File: config.mk
export PLATFORM = asap7
export DESIGN_NAME = calc_input_parser
export DESIGN_NICKNAME = d
export VERILOG_FILES = /design/src/rtl/calc_input_parser.sv
export SDC_FILE = /design/constraint.sdc
export NUM_CORES = 1
export LEC_CHECK = 0
export CAP_MARGIN = 10
export CORE_UTILIZATION = 45
export CORNER = TC
export CTS_CLUSTER_DIAMETER = 20
export CTS_CLUSTER_SIZE = 30
export DETAILED_ROUTE_END_ITERATION = 6
export DONT_BUFFER_PORTS = 1
export PLACE_DENSITY_LB_ADDON = 0.1
export SKIP_CTS_REPAIR_TIMING = 1
export SLEW_MARGIN = 15
export SYNTH_ARGS = -nofsm -noshare
export SYNTH_HDL_FRONTEND = slang
export SYNTH_SLANG_ARGS = --single-unit
File: constraint.sdc
# times in ps, capacitances in fF
create_clock -name clk -period 595 [get_ports clk]
set_input_delay 0 -clock clk [delete_from_list [all_inputs] [get_ports clk]]
set_output_delay 0 -clock clk [all_outputs]
set_load 5 [all_outputs]
File: src/rtl/calc_input_parser.sv
// calc_input_parser: ASCII front-end for the calculator. Accumulates two
// unsigned decimal operands from a byte stream and emits the strobes the
// operator interpreter consumes (got_dig, load_cmd + data, rdy).
//
// state  | meaning
// -------+-----------------------------------------------------------
// S_IDLE | waiting for the first digit of a new expression
// S_A    | accumulating operand A
// S_OP   | operator accepted, waiting for the first digit of B
// S_B    | accumulating operand B, waiting for '=' or CR
// S_ERR  | malformed expression or overflow, held until ESC
module calc_input_parser #(
    parameter int WIDTH = 16
) (
    input  logic             clk,
    input  logic             rst,
    input  logic             rx_valid,
    input  logic [7:0]       rx_data,
    output logic [7:0]       data,
    output logic             load_cmd,
    output logic             got_dig,
    output logic             rdy,
    output logic [WIDTH-1:0] op_a,
    output logic [WIDTH-1:0] op_b,
    output logic             err,
    output logic             busy
);

    typedef enum logic [2:0] {
        S_IDLE,
        S_A,
        S_OP,
        S_B,
        S_ERR
    } state_t;

    localparam logic [WIDTH+3:0] TEN = (WIDTH+4)'(10);

    state_t           state;
    logic             is_digit;
    logic             is_op;
    logic             is_eq;
    logic             is_esc;
    logic [3:0]       digit_val;
    logic [WIDTH-1:0] digit_ext;
    logic [WIDTH+3:0] acc_a;
    logic [WIDTH+3:0] acc_b;
    logic             ovf_a;
    logic             ovf_b;

    // Classify the incoming byte and precompute the widened accumulations;
    // the extra four bits catch any result above 2^WIDTH-1.
    always_comb begin
        is_digit  = (rx_data >= 8'h30) && (rx_data <= 8'h39);
        is_op     = (rx_data == 8'h2A) || (rx_data == 8'h2B) ||
                    (rx_data == 8'h2D) || (rx_data == 8'h2F);
        is_eq     = (rx_data == 8'h3D) || (rx_data == 8'h0D);
        is_esc    = (rx_data == 8'h1B);
        digit_val = rx_data[3:0];
        digit_ext = WIDTH'(digit_val);
        acc_a     = {4'd0, op_a} * TEN + {{WIDTH{1'b0}}, digit_val};
        acc_b     = {4'd0, op_b} * TEN + {{WIDTH{1'b0}}, digit_val};
        ovf_a     = (acc_a[WIDTH+3:WIDTH] != 4'd0);
        ovf_b     = (acc_b[WIDTH+3:WIDTH] != 4'd0);
    end

    // Parser FSM with registered operands, strobes and status levels.
    always_ff @(posedge clk) begin
        if (rst) begin
            state    <= S_IDLE;
            data     <= 8'd0;
            load_cmd <= 1'b0;
            got_dig  <= 1'b0;
            rdy      <= 1'b0;
            op_a     <= '0;
            op_b     <= '0;
            err      <= 1'b0;
            busy     <= 1'b0;
        end else begin
            load_cmd <= 1'b0;
            got_dig  <= 1'b0;
            rdy      <= 1'b0;
            if (rx_valid) begin
                if (is_esc) begin
                    state <= S_IDLE;
                    op_a  <= '0;
                    op_b  <= '0;
                    err   <= 1'b0;
                    busy  <= 1'b0;
                end else begin
                    case (state)
                        S_IDLE: begin
                            if (is_digit) begin
                                op_a    <= digit_ext;
                                op_b    <= '0;
                                got_dig <= 1'b1;
                                busy    <= 1'b1;
                                state   <= S_A;
                            end else if (is_op || is_eq) begin
                                err   <= 1'b1;
                                busy  <= 1'b0;
                                state <= S_ERR;
                            end
                        end
                        S_A: begin
                            if (is_digit) begin
                                if (ovf_a) begin
                                    err   <= 1'b1;
                                    busy  <= 1'b0;
                                    state <= S_ERR;
                                end else begin
                                    op_a <= acc_a[WIDTH-1:0];
                                end
                            end else if (is_op) begin
                                data     <= rx_data;
                                load_cmd <= 1'b1;
                                state    <= S_OP;
                            end else if (is_eq) begin
                                err   <= 1'b1;
                                busy  <= 1'b0;
                                state <= S_ERR;
                            end
                        end
                        S_OP: begin
                            if (is_digit) begin
                                op_b  <= digit_ext;
                                state <= S_B;
                            end else if (is_op) begin
                                // A later operator simply replaces the earlier one.
                                data     <= rx_data;
                                load_cmd <= 1'b1;
                            end else if (is_eq) begin
                                err   <= 1'b1;
                                busy  <= 1'b0;
                                state <= S_ERR;
                            end
                        end
                        S_B: begin
                            if (is_digit) begin
                                if (ovf_b) begin
                                    err   <= 1'b1;
                                    busy  <= 1'b0;
                                    state <= S_ERR;
                                end else begin
                                    op_b <= acc_b[WIDTH-1:0];
                                end
                            end else if (is_eq) begin
                                rdy   <= 1'b1;
                                busy  <= 1'b0;
                                state <= S_IDLE;
                            end else if (is_op) begin
                                err   <= 1'b1;
                                busy  <= 1'b0;
                                state <= S_ERR;
                            end
                        end
                        S_ERR: begin
                            err  <= 1'b1;
                            busy <= 1'b0;
                        end
                        default: begin
                            err   <= 1'b1;
                            busy  <= 1'b0;
                            state <= S_ERR;
                        end
                    endcase
                end
            end
        end
    end

endmodule
==> flow_metrics.tcl, run 1 <==
set metrics [dict create \
    fill_cells 1072 \
    area_growth_pct 5.54 \
    maxSlewViolCount 0 \
    synth_cell_types 45 \
    async_flop_share_pct 0 \
    place_hpwl_um 1410 \
    htree_num_levels 2 \
    syn_nets 780 \
    path_max_fanout 11 \
    cp_common_cell "AO32x1" \
    route.m4.wl_um 148 \
    crit_type "reg2reg" \
    wl_um 1840 \
    min_period_ps 574 \
    rows 51 \
    skew_ps 4.50 \
    relSlewSlack_pct 42.2 \
    max_cap_violations 0 \
    min_path_type "in2reg" \
    avgSynthCellArea_um2 0.115 \
    drive_gt1_share_pct 37.0 \
    synth_area_um2 87.6 \
    clock_sinks 48 \
    core-area_um2 191 \
    grtUsageTotal_pct 8.53 \
    die_area_um2 254 \
    wire_per_inst_um 2.09 \
    cp_cell_sequence "NOR2x1, NAND2x1, FAx1, AO32x1, AO22x2, OA21x2, OA211x2, OR3x1, AO32x1, OR5x1, OA31x2, BUFx3, OR4x1, AOI21x1" \
    critical_path_arrival_ps 618 \
    fin_tns_setup_ps 0 \
    fmax_ghz 1.74 \
    io_pins 56 \
    synth_area_leader_cell "DFFHQNx1" \
    multi_input_area_um2 65.1 \
    ys_seq_area_share_pct 16.0 \
    startpoint_type "register" \
    io_buffer_count 0 \
    cts_root_buffer "BUFx4" \
    violations "hold timing" \
    viasPerCell 7.47 \
    status "complete, but fails checks" \
    diodes 0 \
    gp_congestion 0.565 \
    route.m3.wl_um 844 \
    fin_hold_ws_ps -0.990 \
    synth-seq-cells 48 \
    synth.area.top_cells "DFFHQNx1 16%, XNOR2x2 11%, NAND2x1 6.9%" \
    required_ps 639 \
    grt_max_degree 32 \
    drt_iter0_drc 164 \
    clkLatencyLatePin_ps 59 \
    power_w 0.000202 \
    dr.pass1.iters 4 \
    p_per_area_mw_per_mm2 2190 \
    syn-instance-count 761 \
    cts_buffers 5 \
    whs_path_depth 4 \
    cts.clk_slew.worst_paths_ps 29 \
    rr_worst_depth 14 \
    seqCellArea_um2 14.0 \
    end_kind "register" \
    overflow 0 \
    p_leak_nw 99.8 \
    crit_slowest_cell "DFFHQNx2" \
    start_util_pct 45.8 \
    grt_pass1_vias 5973 \
    grt_pass1_wl_um 2860 \
    fin_crit_sh_pct 96.5 \
    die_y_um 16.0 \
    drc 0 \
    die_w_um 16.0 \
    synth_top_area_share_pct 16.0 \
    ctsLongestPathBuffers 2 \
    setup_viol 0 \
    nNetsFinal 797 \
    hold_viol 2 \
    synthFlopType "DFFHQNx1" \
    cp_slowest_stage_delay_ps 74 \
    vias 6584 \
    ant_nets 0 \
    worst_slew_pin_slew_ps 185 \
    tritoncts "built" \
    yosysWarnings 1 \
    rsz0062_at_grt "false" \
    wl_m2_um 813 \
    ir_worst_vdd_mv 1.21 \
]
synthesized netlist by cell type, drive strengths merged, types with 26 or more instances:
master and number:
AND2 29, AND3 51, AO21 49, AOI21 31, BUF 58, DFFHQN 48, INV 75, NAND2 69
OA21 26, OR3 59, XNOR2 59, XOR2 27
cell usage in the layout (no fill, tap or decap), types with 8 or more instances in the layout:
cell | synthesis | layout
MAJx2 | 11 | 11
XNOR2x2 | 58 | 58
OA21x2 | 26 | 26
OR3x1 | 59 | 59
BUFx3 | 14 | 43
OR4x1 | 8 | 8
INVx1 | 66 | 66
OR2x2 | 25 | 25
AND4x1 | 13 | 13
DFFHQNx1 | 48 | 47
FAx1 | 8 | 8
OAI21x1 | 24 | 24
NOR2x1 | 25 | 25
AO21x1 | 49 | 49
NAND2x1 | 69 | 69
BUFx2 | 37 | 24
AOI21x1 | 31 | 31
OA211x2 | 14 | 14
AND2x2 | 29 | 29
XOR2x2 | 27 | 27
AND3x1 | 50 | 50
metrics by stage:
| step | instances | utilization (%) | instance area [um^2] | hold slack (ps) | worst slack [ps] |
|---|---|---|---|---|---|
| floorplan | 761 | - | 87.6 | 13.2 | 41.4 |
| global placement | 850 | 46.9 | 89.6 | -0.439 | 27.3 |
| detailed placement | 850 | 46.9 | 89.6 | -0.368 | 18.5 |
| CTS | 858 | 47.5 | 90.7 | -68.2 | 19.1 |
| global route | 881 | 48.4 | 92.4 | 0.941 | 5.33 |
| finish | 881 | 48.4 | 92.4 | -0.990 | 21.0 |
path summary, 6_finish.rpt:
check | startpoint | end | slack [ps]
setup reg to reg | op_b[2] | op_b[4] | 21
hold reg to reg | data[3] | data[3] | 55
hold / removal | rx_valid | err | -1
setup / recovery | op_b[2] | op_b[4] | 21
cells by family (layout without fill, tap and decap cells):
family,Yosys count,after routing,synth area share [%]
AND/OR/NAND/NOR,295,295,31.2
AO/OA/AOI/OAI,180,180,23.9
buffers and inverters,133,151,9.64
XOR/XNOR,86,86,15.8
flip-flops,48,48,16.0
adder cells (fa/ha/maj),19,19,3.51
report_power, final:
group | leakage [nW] | internal, W | switching (W) | total, W
Combinational | 87.7 | 0.0000151 | 0.0000189 | 0.0000341
Clock | 1.52 | 0.0000367 | 0.0000323 | 0.0000690
Sequential | 10.6 | 0.0000967 | 0.00000225 | 0.0000990
Total | 99.8 | 0.000148 | 0.0000535 | 0.000202
routing by layer:
| metal | part of all wire [%] | vias to the layer above | track usage (%) |
|---|---|---|---|
| M1 | - | 2607 | - |
| M2 | 44 | 3640 | 21.4 |
| M3 | 46 | 303 | 16.4 |
| M4 | 8.0 | 34 | 2.38 |
| M5 | 1.8 | 0 | 1.18 |
| M6 | 0 | 0 | 0 |
| M7 | 0 | - | 0 |
cell type report:
| class | instances | share of cell area, % |
|---|---|---|
| multi-input combinational | 580 | 70.5 |
| tap | 102 | 3.22 |
| sequential | 48 | 15.2 |
| inverter | 75 | 3.72 |
| timing repair buffer | 68 | 6.20 |
| clock buffer | 8 | 1.23 |
state kept, by name, summed over array words and instances (netlist names):
name      flops
data          8
load_cmd      1
got_dig       1
op_a         16
rdy           1
state         3
op_b         16
busy          1
err           1
worst max-delay path: cells and delay by family (launching register included):
family                     cells  cell delay [ps]
DFF                            1               74
and+or+nand+nor                5              186
buffers and inverters          1               36
AOI/OAI and AO/OA              7              228
adders and majority gates      1               30
Note: power is estimated with default switching activity, not from simulation.
==> run 2, diff against run 1 <==
--- a/config.mk
+++ b/config.mk
@@ -6,12 +6,14 @@
 export NUM_CORES = 1
 export LEC_CHECK = 0
 export CAP_MARGIN = 10
-export CORE_UTILIZATION = 45
+export CORE_MARGIN = 1.2
+export CORE_UTILIZATION = 65
 export CORNER = TC
 export CTS_CLUSTER_DIAMETER = 20
 export CTS_CLUSTER_SIZE = 30
 export DETAILED_ROUTE_END_ITERATION = 6
 export DONT_BUFFER_PORTS = 1
+export GPL_TIMING_DRIVEN = 0
 export PLACE_DENSITY_LB_ADDON = 0.1
 export SKIP_CTS_REPAIR_TIMING = 1
 export SLEW_MARGIN = 15
==> run 2 against run 1 <==
  * The flow still finishes with violations (hold timing)
  * Worst hold slack better by 0.65 ps
  * Register-to-register slack worse by 5 ps
  * Flip-flop and latch count unchanged
  * Power is 2.3% higher
  * Sequential share of layout area decreased by 0.15 points
  * Global-route usage rose by 2.4 points
  * Die area fell by 23%
  * Non-clock buffer count up 15
  * Combinational power grew 8.8%
  * Clock skew increased by 1.0 ps
  * Clock power increased by 4.3%
  * Critical path depth rose by 1
  * Largest power group unchanged
==> flow_metrics.tcl, run 2 (synthesized netlist as in run 1, its figures left out) <==
set metrics [dict create \
    status "complete, but fails checks" \
    violations "hold timing" \
    pwr-share-seq_pct 47.3 \
    io_pins 56 \
    die_y_um 14.0 \
    fin_crit_sh_pct 97.3 \
    dr.pass1.iters 4 \
    top_layer "M5" \
    viasPerCell 7.81 \
    die_w_um 14.0 \
    power_switching_w 0.0000598 \
    reg_top3 "op_a (16), op_b (16), data (8)" \
    htree_num_levels 2 \
    overflow 0 \
    cp_cell_sequence "BUFx2, XOR2x2, NAND2x1, FAx1, AO32x1, AO22x2, OA21x2, OA211x2, OR3x1, AO32x1, OR5x1, OA31x2, BUFx6f, OR4x1, AOI21x1" \
    p_clk_share_pct 34.8 \
    cp_common_cell "AO32x1" \
    p_leak_nw 101 \
    min_period_ps 579 \
    fin_tns_setup_ps 0 \
    critical-path-top-delay-family "compound AO/OA/AOI/OAI gates" \
    combPwrFrac_pct 17.9 \
    crit_type "reg2reg" \
    cp_slowest_stage_delay_ps 58 \
    fin_cells 878 \
    cts_buffers 5 \
    wl_um 1830 \
    vias 6856 \
    wire_per_inst_um 2.09 \
    crit_slowest_cell "DFFHQNx1" \
    critical_path_arrival_ps 628 \
    grt_pass1_vias 6055 \
    min_path_type "in2reg" \
    final_area_um2 93.3 \
    fmax_ghz 1.73 \
    drc 0 \
    swShare_pct 28.9 \
    grtUsageTotal_pct 11.0 \
    core-area_um2 131 \
    route.m4.wl_um 212 \
    required_ps 645 \
    clkLatencyLatePin_ps 62 \
    grt_pass1_wl_um 2890 \
    path_max_fanout 10 \
    cts.clk_slew.worst_paths_ps 31 \
    io_buffer_count 0 \
    gp_congestion 0.586 \
    maxSlewViolCount 0 \
    dp_cells 845 \
    wl_m2_um 713 \
    drive_gt1_share_pct 38.2 \
    layout_common_cells "69 x NAND2x1, 65 x INVx1, 61 x BUFx2, 59 x OR3x1, 58 x XNOR2x2" \
    area_growth_pct 6.49 \
    start_util_pct 66.8 \
    fin_hold_ws_ps -0.335 \
    worst_slew_pin_slew_ps 117 \
    place_hpwl_um 1410 \
    hold_viol 1 \
    cp_num_buf_inv 2 \
    die_area_um2 196 \
    max_cap_violations 0 \
    relSlewSlack_pct 63.5 \
    setup_viol 0 \
    end_kind "register" \
    diodes 0 \
    route.m3.wl_um 870 \
    ir_worst_vdd_mv 1.68 \
    tritoncts "built" \
    final_common_cell "NAND2x1" \
    cts_root_buffer "BUFx4" \
    clock_sinks 48 \
    drt_iter0_drc 170 \
    rows 42 \
    dpl_cell_area_um2 90.0 \
    nNetsFinal 812 \
    skew_ps 5.54 \
    grt_max_degree 18 \
    internal_power_w 0.000147 \
    rsz0062_at_grt "false" \
    p_per_area_mw_per_mm2 2220 \
    ctsLongestPathBuffers 2 \
    startpoint_type "register" \
    ant_nets 0 \
]
==> run 2: changes by cell type in the layout (fill, tap and decap cells not counted), sizes merged <==
cell     before  now
CKINVDC       0    1
BUF          76   89
INV          75   76
==> run 2: metal layers <==
| layer | GRT usage (%) | vias up |
|---|---|---|
| M1 | - | 2636 |
| M2 | 26.5 | 3710 |
| M3 | 22.1 | 457 |
| M4 | 2.88 | 53 |
| M5 | 1.52 | 0 |
| M6 | 0 | 0 |
| M7 | 0 | - |
==> run 2: final cells by class <==
class	count	area [um^2]
repair buffers	25	1.84
fillers	732	37.8
inverters	75	3.46
flip-flops and latches	48	14.0
plain buffers	58	5.00
well taps	84	2.45
clock inverters	2	0.437
clock buffers	6	0.948
multi-input cells	580	65.1
==> run 2: final timing paths <==
kind	from	end	slack [ps]	cells after the start
worst max register to register	op_b[1]	op_b[4]	16	15
worst min-delay path	rx_data[3]	op_b[3]	-0.3	4
worst max-delay path	op_b[1]	op_b[4]	16	15
worst min register to register	data[3]	data[3]	54	1
==> run 2: power by group through the flow <==
stage	Combinational, W	Clock [W]	Sequential [W]
4_1_cts	0.0000340	0.0000721	0.0000978
2_1_floorplan	0.0000307	0	0.000102
3_3_place_gp	0.0000334	0	0.000102
3_5_place_dp	0.0000339	0	0.000102
6_report	0.0000371	0.0000720	0.0000977
5_1_grt	0.0000385	0.0000747	0.0000978
==> run 2: tightest hold or removal path, stage by stage <==
cell and delay (ps):
BUFx2 19, AO22x1 20, AO21x1 20, AND3x1 17
==> run 2: through the flow <==
step / setup slack [ps] / total power (W) / util [%]
after floorplan: 41.4 / 0.000133 / -
after global placement: 9.38 / 0.000136 / 68.7
after detailed placement: 2.18 / 0.000136 / 68.7
after CTS: 1.10 / 0.000204 / 69.8
after global routing: 3.23 / 0.000211 / 71.2
final: 16.3 / 0.000207 / 71.2
